<file path="src/rtl/frame_packer.sv">
// Packs 32-bit channel samples into 8-channel frames with a double-buffered valid/ack output.
// Optional PACKER_ERRCNT_EN adds a saturating 16-bit sync-error counter output.
module frame_packer #(
    parameter int CHANNELS = 8,
    parameter int WIDTH    = 32
) (
    input  logic                      clk,
    input  logic                      rst,
    input  logic                      enable,
    input  logic                      in_valid,
    output logic                      in_ready,
    input  logic                      in_sof,
    input  logic [WIDTH-1:0]          in_data,
    output logic                      valid,
    input  logic                      ack,
    output logic [CHANNELS*WIDTH-1:0] pdata,
    output logic                      syncErrIncr,
    output logic                      droppedIncr
`ifdef PACKER_ERRCNT_EN
    ,
    output logic [15:0]               syncErrCnt
`endif
);

    localparam int CW = $clog2(CHANNELS);
    localparam int FW = CHANNELS * WIDTH;
    localparam logic [CW-1:0] LAST = CW'(CHANNELS - 1);

    typedef enum logic [1:0] {
        HUNT,
        FILL,
        FULL
    } state_t;

    state_t          state_q, state_d;
    logic [CW-1:0]   ch_q, ch_d;
    logic [FW-1:0]   fill_q, fill_d;
    logic [FW-1:0]   pdata_q, pdata_d;
    logic            valid_q, valid_d;
    logic            sync_q, sync_d;
    logic            drop_q, drop_d;
    logic            accept;
    logic            out_free;

    assign in_ready = enable && !rst && (state_q != FULL);
    assign accept   = in_valid && in_ready;
    assign out_free = !valid_q || ack;

    always_comb begin
        state_d = state_q;
        ch_d    = ch_q;
        fill_d  = fill_q;
        pdata_d = pdata_q;
        valid_d = valid_q;
        sync_d  = 1'b0;
        drop_d  = 1'b0;
        if (valid_q && ack) valid_d = 1'b0;
        if (!enable) begin
            // Flush: pending and partial frames vanish silently, pdata is kept.
            state_d = HUNT;
            ch_d    = '0;
            fill_d  = '0;
            valid_d = 1'b0;
        end else begin
            unique case (state_q)
                HUNT: begin
                    if (accept && in_sof) begin
                        fill_d           = '0;
                        fill_d[WIDTH-1:0] = in_data;
                        ch_d             = CW'(1);
                        state_d          = FILL;
                    end else if (accept) begin
                        drop_d = 1'b1;
                    end
                end
                FILL: begin
                    if (accept && in_sof && ch_q != '0) begin
                        // SOF mid-frame (including on the last slot) restarts the frame.
                        fill_d            = '0;
                        fill_d[WIDTH-1:0] = in_data;
                        ch_d              = CW'(1);
                        sync_d            = 1'b1;
                    end else if (accept) begin
                        fill_d[ch_q*WIDTH +: WIDTH] = in_data;
                        if (ch_q == LAST) begin
                            ch_d    = '0;
                            state_d = FULL;
                        end else begin
                            ch_d = ch_q + 1'b1;
                        end
                    end
                end
                FULL: begin
                    if (out_free) begin
                        pdata_d = fill_q;
                        valid_d = 1'b1;
                        ch_d    = '0;
                        state_d = FILL;
                    end
                end
                default: state_d = HUNT;
            endcase
        end
    end

    always_ff @(posedge clk or posedge rst) begin
        if (rst) begin
            state_q <= HUNT;
            ch_q    <= '0;
            fill_q  <= '0;
            pdata_q <= '0;
            valid_q <= 1'b0;
            sync_q  <= 1'b0;
            drop_q  <= 1'b0;
        end else begin
            state_q <= state_d;
            ch_q    <= ch_d;
            fill_q  <= fill_d;
            pdata_q <= pdata_d;
            valid_q <= valid_d;
            sync_q  <= sync_d;
            drop_q  <= drop_d;
        end
    end

    assign valid       = valid_q;
    assign pdata       = pdata_q;
    assign syncErrIncr = sync_q;
    assign droppedIncr = drop_q;

`ifdef PACKER_ERRCNT_EN
    logic [15:0] cnt_q, cnt_d;

    always_comb begin
        cnt_d = cnt_q;
        if (sync_d && cnt_q != 16'hFFFF) cnt_d = cnt_q + 16'd1;
    end

    always_ff @(posedge clk or posedge rst) begin
        if (rst) cnt_q <= '0;
        else     cnt_q <= cnt_d;
    end

    assign syncErrCnt = cnt_q;
`endif

endmodule

</file>
<file path="config.mk">
export PLATFORM = asap7
export DESIGN_NAME = frame_packer
export DESIGN_NICKNAME = d
export VERILOG_FILES = /design/src/rtl/frame_packer.sv
export SDC_FILE = /design/constraint.sdc
export NUM_CORES = 1
export LEC_CHECK = 0
export BUFFER_PORTS_ARGS = -buffer_cell BUFx2_ASAP7_75t_R
export CELL_PAD_IN_SITES_DETAIL_PLACEMENT = 0
export CELL_PAD_IN_SITES_GLOBAL_PLACEMENT = 1
export CORE_UTILIZATION = 40
export CORNER = WC
export DETAILED_ROUTE_END_ITERATION = 12
export PLACE_DENSITY = 0.75
export SKIP_LAST_GASP = 1
export SLEW_MARGIN = 20
export SYNTH_ARGS = -nofsm -noshare
export SYNTH_HDL_FRONTEND = slang
export SYNTH_SLANG_ARGS = --single-unit
</file>
<file path="constraint.sdc">
# times in ps, capacitances in fF
create_clock -name clk -period 2190 [get_ports clk]
set_clock_uncertainty 15 [all_clocks]
set_input_delay 219 -clock clk [delete_from_list [all_inputs] [get_ports clk]]
set_output_delay 219 -clock clk [all_outputs]
set_load 1 [all_outputs]
</file>
==> metrics.cfg, run 1 <==
[grt]
grt_pass1_wl_um = 11600
grt_max_degree = 105
gr-usage-all-layers_pct = 9.36
grt_pass1_vias = 19600
overflow = 0

[cts]
hold_buffers = 0
cts_sinks = 520
cts_setup_buffers = 0
htree_levels = 1
cts_buffers = 29
cts.root.buffer_cell = BUFx8
clock_latency_ps = 145
post_cts_resized = 0
cts_tree = done
cts_buffer_depth = 3
path_clk_slew_ps = 26

[setup_path]
critPathCapture = pdata[64]$_DFFE_PP0P_
crit-reg2reg-launch = state_q[1]$_DFFE_PP0P_
worstPathMaxFanout = 90
r2r_end = pdata[64]$_DFFE_PP0P_
crit_start = state_q[1]$_DFFE_PP0P_
crit_required_ps = 2280
start_kind = register
r2r_slack_ps = 1230
cp.arrival_ps = 1050
reg2regPathDepth = 7
path_class = register to register
end_kind = register

[timing]
finalHoldViolations = 0
timing.final.crit_share_pct = 43.8
maxSlewHeadroom_pct = 21.6
fin_tns_setup_ps = 0
rsz0062_at_grt = false
period_minus_slack_ps = 960
max_freq_mhz = 1040
tightest_slew_ps = 251
setup_viol = 0
drv_slew = 0

[cells_and_area]
multiInputGateArea_sq_um = 99.2
area_growth_pct = 15.4
fin_util_pct = 46.6
final-instance-count-excl-fill = 3171
drive_above_1_share_pct = 27.3
fill_cells = 4204
stdcell_area_sq_um = 391
antenna_cells = 0
final-seq-area_sq_um = 197
fin_nets = 2920

[die]
die-height_um = 31.1
core_area_sq_um = 839
die_w_um = 31.1
num_rows = 107
start_util_pct = 40.4
die_area_sq_um = 968
ioPinCount = 298

[detailed_routing]
wl_per_cell_um = 2.45
vias = 22400
dr.pass1.iters = 4
wl_um = 7770
drcViolationCount = 0
viasPerCell = 7.06
ant_nets = 0
drtIter0Drc = 633

[yosys]
seq_area_frac_synth_pct = 58.1
ys_ff_latch = 520
netlist_instances = 2233
ys_warn_count = 1
syn_area_per_cell_sq_um = 0.152
synth_area_sq_um = 339
synth_cell_types = 36

[placed_design]
hpwl_um = 5320
io_buffers = 297
place_inst = 3101
globalplace.congestion = 0.578
dpl_cell_area_sq_um = 374

[power_and_ir_drop]
totalPowerFinal_mw = 0.330
powerDensity_nw_per_um2 = 844
vdd.ir_drop.worst_uv = 562
p_leak_nw = 4170

[outcome]
status = completed

[worst_hold_path]
hold_path.class = register to register

[flow_run]
maxCapViolCount = 0

## layout make-up
type                       count  area share (%)
sequential                   520            50.4
multi-input combinational    945            25.3
timing repair buffer         341            7.48
inverter                     525            5.91
tie                          520            5.81
clock buffer                  46            2.89
tap                          268            2.00
clock inverter                 6           0.190
## cell usage after synthesis (all sizes together)
cell type	n	area, sq um
INV	525	23.1
AO22	117	16.6
OR5	20	2.33
OR3	7	0.612
TIEHI	1	0.0437
NAND2	265	23.2
DFFASRHQN	520	197
NOR3	2	0.321
AND5	13	1.52
BUF	242	19.8
OR4	34	3.47
AO221	2	0.292
AO21	20	1.76
NAND3	1	0.160
AOI21	1	0.117
AND3	12	1.05
NOR2	3	0.262
AOI211	1	0.175
AOI22	1	0.146
AO31	1	0.233
OA211	3	0.350
OR2	2	0.175
AO32	98	11.4
OA21	271	27.7
AND4	20	2.04
OAI21	25	2.92
AND2	26	2.27
## stage by stage
step | setup slack [ps] | hold slack [ps]
after floorplan | 163 | 67.4
after global placement | 1245 | 71.2
after detailed placement | 1239 | 70.3
after CTS | 1264 | 71.2
after global routing | 1213 | 73.4
final | 1230 | 70.3
## how the worst min path moves through the flow
| stage | cells after the start | from | endpoint |
|---|---|---|---|
| finish | 1 | fill_q[195]$_DFFE_PP0P_ | fill_q[195]$_DFFE_PP0P_ |
| CTS | 1 | fill_q[195]$_DFFE_PP0P_ | fill_q[195]$_DFFE_PP0P_ |
| floorplan | 1 | fill_q[192]$_DFFE_PP0P_ | fill_q[192]$_DFFE_PP0P_ |
| detailed placement | 1 | fill_q[204]$_DFFE_PP0P_ | fill_q[204]$_DFFE_PP0P_ |
| global route | 1 | fill_q[195]$_DFFE_PP0P_ | fill_q[195]$_DFFE_PP0P_ |
| global placement | 1 | fill_q[207]$_DFFE_PP0P_ | fill_q[207]$_DFFE_PP0P_ |
## critical path, cell delays in order, from the launching register on
cell and delay (ps):
DFFASRHQNx1 145, INVx3 39, AND2x2 46, OA211x2 112, BUFx5 119, BUFx5 126
BUFx6f 132, OA21x2 68
## cells in the final DEF (no fill, tap or decap), types with 34 or more instances in the layout
master / n
BUFx2: 315
TIEHIx1: 520
DFFASRHQNx1: 520
NAND2x1: 265
OR4x1: 34
OA21x2: 271
AO22x2: 87
INVx1: 521
BUFx16f: 35
AO32x1: 95
## flip-flops by register name, summed over array words and instances (netlist names)
name,cells
fill_q,256
pdata,256
ch_q,3
state_q,2
droppedIncr,1
syncErrIncr,1
valid,1
## cell families after synthesis
logic type / synth area share, %
DFF: 58.1
and+or+nand+nor: 11.0
buffers and inverters: 12.6
AOI/OAI and AO/OA: 18.2
other: 0.0129
## routing by layer
metal	wire length (um)	up-vias	track usage, %
M6	0	0	0
M5	201	0	1.64
M4	884	208	2.34
M1	-	7820	-
M3	3530	1545	17.4
M7	0	-	0
M2	3160	12800	24.9
## where the power goes
part / total (mW) / internal, mW / switching (mW)
logic: 0.0384 / 0.00913 / 0.0263
registers: 0.132 / 0.127 / 0.00329
clock network: 0.160 / 0.0851 / 0.0749
Power figures use the tool's default switching activity.
==> run 2, diff against run 1 <==
==> constraint.sdc (replaced) <==
# times in ps, capacitances in fF
create_clock -name clk -period 930 [get_ports clk]
set_clock_uncertainty 15 [all_clocks]
set_input_delay 93 -clock clk [delete_from_list [all_inputs] [get_ports clk]]
set_output_delay 93 -clock clk [all_outputs]
set_load 1 [all_outputs]
==> metrics.cfg, run 2 (synthesized netlist as in run 1, its figures left out) <==
[cts]
htree_levels = 1
hold_buffers = 35
cts_buffers = 30
cts_buffer_depth = 3
cts_sinks = 520
cts_tree = done
clock_latency_ps = 150
path_clk_slew_ps = 26
cts.root.buffer_cell = BUFx8
post_cts_resized = 0
cts_setup_buffers = 0

[setup_path]
crit-reg2reg-launch = state_q[0]$_DFFE_PP0P_
crit_chain = INVx4, AND3x1, AO21x1, AND4x1, BUFx2, AO22x2
r2r_slack_ps = 233
cp.arrival_ps = 790
worstPathMaxFanout = 20
end_kind = register
crit_required_ps = 1022
cp_slowest_cell = DFFASRHQNx1
reg2regPathDepth = 6
critical-path-max-stage-delay_ps = 155
path_class = register to register
r2r_end = fill_q[65]$_DFFE_PP0P_
cp_top_family = simple AND/OR/NAND/NOR gates
start_kind = register
critPathBufInv = 2

[power_and_ir_drop]
seq_power_share_pct = 38.9
p_clk_share_pct = 50.1
swShare_pct = 32.3
p_comb_share_pct = 10.9
powerDensity_nw_per_um2 = 2020
vdd.ir_drop.worst_uv = 1310
switching_power_mw = 0.256
p_leak_nw = 4150
p_int_mw = 0.533

[timing]
fin_tns_setup_ps = 0
max_freq_mhz = 1430
period_minus_slack_ps = 697
timing.final.crit_share_pct = 75.0
setup_viol = 0
maxSlewHeadroom_pct = 21.4
finalHoldViolations = 0
tightest_slew_ps = 251
drv_slew = 0
rsz0062_at_grt = false

[cells_and_area]
stdcell_area_sq_um = 393
final-seq-area_sq_um = 197
drive_above_1_share_pct = 28.2
final_common_cell = INVx1
area_growth_pct = 15.9
fin_nets = 2951
mostFrequentLayoutCells = INVx1, DFFASRHQNx1, TIEHIx1
multiInputGateArea_sq_um = 99.2
fill_cells = 4172
antenna_cells = 0

[grt]
grt_pass1_vias = 20000
grt_pass1_wl_um = 11600
overflow = 0
gr-usage-all-layers_pct = 9.36
grt_max_degree = 127

[flow_run]
maxCapViolCount = 0

[worst_hold_path]
whs_endpoint = fill_q[64]$_DFFE_PP0P_
hold_path.class = input port to register
min-delay-start = in_data[0]
timing.hold.worst_path_depth = 2

[outcome]
status = completed

[die]
num_rows = 107
die_area_sq_um = 968
start_util_pct = 40.4
die_w_um = 31.1
die-height_um = 31.1
core_area_sq_um = 839
ioPinCount = 298

[placed_design]
dpl_cell_area_sq_um = 375
hpwl_um = 5330
io_buffers = 297
globalplace.congestion = 0.569

[detailed_routing]
wl_per_cell_um = 2.41
drtIter0Drc = 652
ant_nets = 0
vias = 22500
wl_um = 7730
dr.pass1.iters = 4
viasPerCell = 7.01
drcViolationCount = 0

## run 2: changes by cell type in the layout (fill, tap and decap cells not counted), moves of 2 or more
cell,change
BUFx10,-6
BUFx12f,-5
BUFx16f,-5
BUFx2,+38
BUFx24,+4
BUFx8,+2
INVx3,+4
## run 2: layer usage
| metal | wire [um] | GRT usage, % |
|---|---|---|
| M7 | 4 | 0.0575 |
| M3 | 3540 | 17.6 |
| M6 | 3 | 0 |
| M5 | 220 | 1.74 |
| M4 | 933 | 2.40 |
| M2 | 3030 | 24.5 |
## run 2: through the flow
stage	utilization, %	power (mW)	instances	setup slack, ps	hold WS, ps
after floorplan	-	0.388	2752	10.6	67.4
after global placement	44.6	0.397	3105	218	69.8
after detailed placement	44.6	0.398	3105	206	70.2
after CTS	46.5	0.796	3196	243	0.704
after global routing	46.8	0.820	3205	219	2.11
final	46.8	0.794	3205	233	8.27
## run 2: worst max path at each step
stage	from	end	slack (ps)	cells past startpoint
floorplan	rst	fill_q[192]$_DFFE_PP0P_	11	6
global placement	enable	fill_q[216]$_DFFE_PP0P_	218	7
detailed placement	enable	fill_q[218]$_DFFE_PP0P_	206	7
CTS	state_q[0]$_DFFE_PP0P_	fill_q[65]$_DFFE_PP0P_	243	6
global route	state_q[0]$_DFFE_PP0P_	fill_q[71]$_DFFE_PP0P_	219	6
finish	state_q[0]$_DFFE_PP0P_	fill_q[65]$_DFFE_PP0P_	233	6
## run 2: area by class of cell
class	instances	share of cell area, %
clock buffer	44	2.95
clock inverter	12	0.408
inverter	525	5.96
multi-input combinational	945	25.2
sequential	520	50.1
tap	268	1.99
tie	520	5.79
timing repair buffer	371	7.54
## run 2: power by group through the flow
stage	Combinational, mW	Sequential (mW)	Clock (mW)
after floorplan	0.0748	0.313	0
after global placement	0.0810	0.316	0
after detailed placement	0.0820	0.316	0
after CTS	0.0841	0.309	0.403
after global routing	0.0919	0.309	0.419
final	0.0867	0.309	0.398
==> run 3, diff against run 2 <==
--- a/config.mk
+++ b/config.mk
@@ -11,7 +11,7 @@
 export CORE_UTILIZATION = 40
 export CORNER = WC
 export DETAILED_ROUTE_END_ITERATION = 12
-export PLACE_DENSITY = 0.75
+export PLACE_DENSITY = 0.78
 export SKIP_LAST_GASP = 1
 export SLEW_MARGIN = 20
 export SYNTH_ARGS = -nofsm -noshare
==> constraint.sdc (replaced) <==
# times in ps, capacitances in fF
create_clock -name clk -period 615 [get_ports clk]
set_clock_uncertainty 15 [all_clocks]
set_input_delay 61.5 -clock clk [delete_from_list [all_inputs] [get_ports clk]]
set_output_delay 61.5 -clock clk [all_outputs]
set_load 1 [all_outputs]
==> metrics.cfg, run 3 (synthesized netlist as in run 1, its figures left out) <==
[outcome]
status = completed

[setup_path]
crit_required_ps = 701
end_kind = register
r2r_slack_ps = 17
reg2regPathDepth = 6
worstPathMaxFanout = 32
r2r_end = fill_q[198]$_DFFE_PP0P_
start_kind = register
cp.arrival_ps = 684
path_class = register to register
crit-reg2reg-launch = state_q[0]$_DFFE_PP0P_

[die]
ioPinCount = 298
start_util_pct = 40.4
die_area_sq_um = 968
die_w_um = 31.1
die-height_um = 31.1
num_rows = 107
core_area_sq_um = 839

[placed_design]
io_buffers = 297
place_inst = 3130
hpwl_um = 5470
globalplace.congestion = 0.569

[grt]
grt_pass1_wl_um = 12200
overflow = 0
grt_max_degree = 75
grt_pass1_vias = 20400
gr-usage-all-layers_pct = 10.0

[worst_hold_path]
hold_path.class = input port to register
min-delay-start = in_data[0]
whs_endpoint = fill_q[64]$_DFFE_PP0P_
timing.hold.worst_path_depth = 3

[power_and_ir_drop]
powerDensity_nw_per_um2 = 2950
switching_power_mw = 0.382
swShare_pct = 32.6
vdd.ir_drop.worst_uv = 1840
p_clk_share_pct = 48.2
p_comb_share_pct = 12.1
seq_power_share_pct = 39.8
p_leak_nw = 4220
p_int_mw = 0.787

[cells_and_area]
final_common_cell = INVx1
fin_util_pct = 47.4
final-instance-count-excl-fill = 3270
mostFrequentLayoutCells = INVx1, DFFASRHQNx1, TIEHIx1
fin_nets = 3018
drive_above_1_share_pct = 29.7
antenna_cells = 0
area_growth_pct = 17.2

[cts]
cts_buffers = 29
clock_latency_ps = 148
htree_levels = 1
path_clk_slew_ps = 25
cts_buffer_depth = 3
cts.root.buffer_cell = BUFx8
cts_tree = done
cts_sinks = 520
cts_setup_buffers = 0

[flow_run]
maxCapViolCount = 0

[detailed_routing]
dr_wl_m3_um = 3750
viasPerCell = 7.08
ant_nets = 0
wl_m2_um = 3220
top_layer = M5
dr.pass1.iters = 4
m4_wirelength_um = 1160
wl_um = 8310
drtIter0Drc = 671
wl_per_cell_um = 2.54
vias = 23200
drcViolationCount = 0

[timing]
drv_slew = 0
worst_hold_slack_ps = 8.47
setup_viol = 0
fin_tns_setup_ps = 0
period_minus_slack_ps = 598
rsz0062_at_grt = false
finalHoldViolations = 0
timing.final.crit_share_pct = 97.2
maxSlewHeadroom_pct = 26.4
tightest_slew_ps = 236
max_freq_mhz = 1670

## run 3: layout make-up
class | instances | area, sq um
Fill cell | 4178 | 442
Tie cell | 520 | 22.7
Multi-Input combinational cell | 945 | 99.2
Clock inverter | 11 | 0.919
Tap cell | 268 | 7.81
Sequential cell | 520 | 197
Clock buffer | 42 | 10.8
Inverter | 525 | 23.6
Timing Repair Buffer | 439 | 35.4
## run 3: what timing repair did
| action | in CTS | in global routing |
|---|---|---|
| endpoints found under the hold margin | 268 | 0 |
| hold buffers | 78 | 0 |
| setup endpoints to repair | 0 | 1 |
## run 3: worst max-delay path by stage
stage,from,end,slack (ps)
after floorplan,rst,fill_q[192]$_DFFE_PP0P_,29
after global placement,state_q[0]$_DFFE_PP0P_,fill_q[198]$_DFFE_PP0P_,55
after detailed placement,state_q[0]$_DFFE_PP0P_,fill_q[197]$_DFFE_PP0P_,45
after CTS,state_q[0]$_DFFE_PP0P_,fill_q[198]$_DFFE_PP0P_,33
after global routing,state_q[0]$_DFFE_PP0P_,fill_q[198]$_DFFE_PP0P_,0.5
final,state_q[0]$_DFFE_PP0P_,fill_q[198]$_DFFE_PP0P_,17
## run 3: routing by layer
layer | global-route usage (%) | vias to the layer above
M7 | 0 | -
M6 | 0 | 0
M5 | 1.43 | 0
M4 | 2.99 | 212
M3 | 18.6 | 1745
M2 | 26.6 | 13200
M1 | - | 8017
## run 3: power groups by stage
| stage | logic, mW | clock network (mW) | registers (mW) |
|---|---|---|---|
| global placement | 0.126 | 0 | 0.477 |
| CTS | 0.136 | 0.571 | 0.466 |
| finish | 0.142 | 0.565 | 0.467 |
| detailed placement | 0.127 | 0 | 0.477 |
| global route | 0.150 | 0.595 | 0.467 |
| floorplan | 0.112 | 0 | 0.473 |
## run 3: stage by stage
| stage | worst slack, ps | total power [mW] | instance area, sq um |
|---|---|---|---|
| after floorplan | 29.3 | 0.585 | 362 |
| after global placement | 55.1 | 0.603 | 377 |
| after detailed placement | 45.2 | 0.604 | 377 |
| after CTS | 33.2 | 1.17 | 395 |
| after global routing | 0.506 | 1.21 | 397 |
| final | 17.4 | 1.17 | 397 |
## run 3: worst max-delay path: stages, from the launching register on
cell         delay (ps)
DFFASRHQNx1         132
BUFx2                62
OR3x1                58
AOI211x1            104
NOR3x1               70
BUFx6f               59
OAI21x1              31
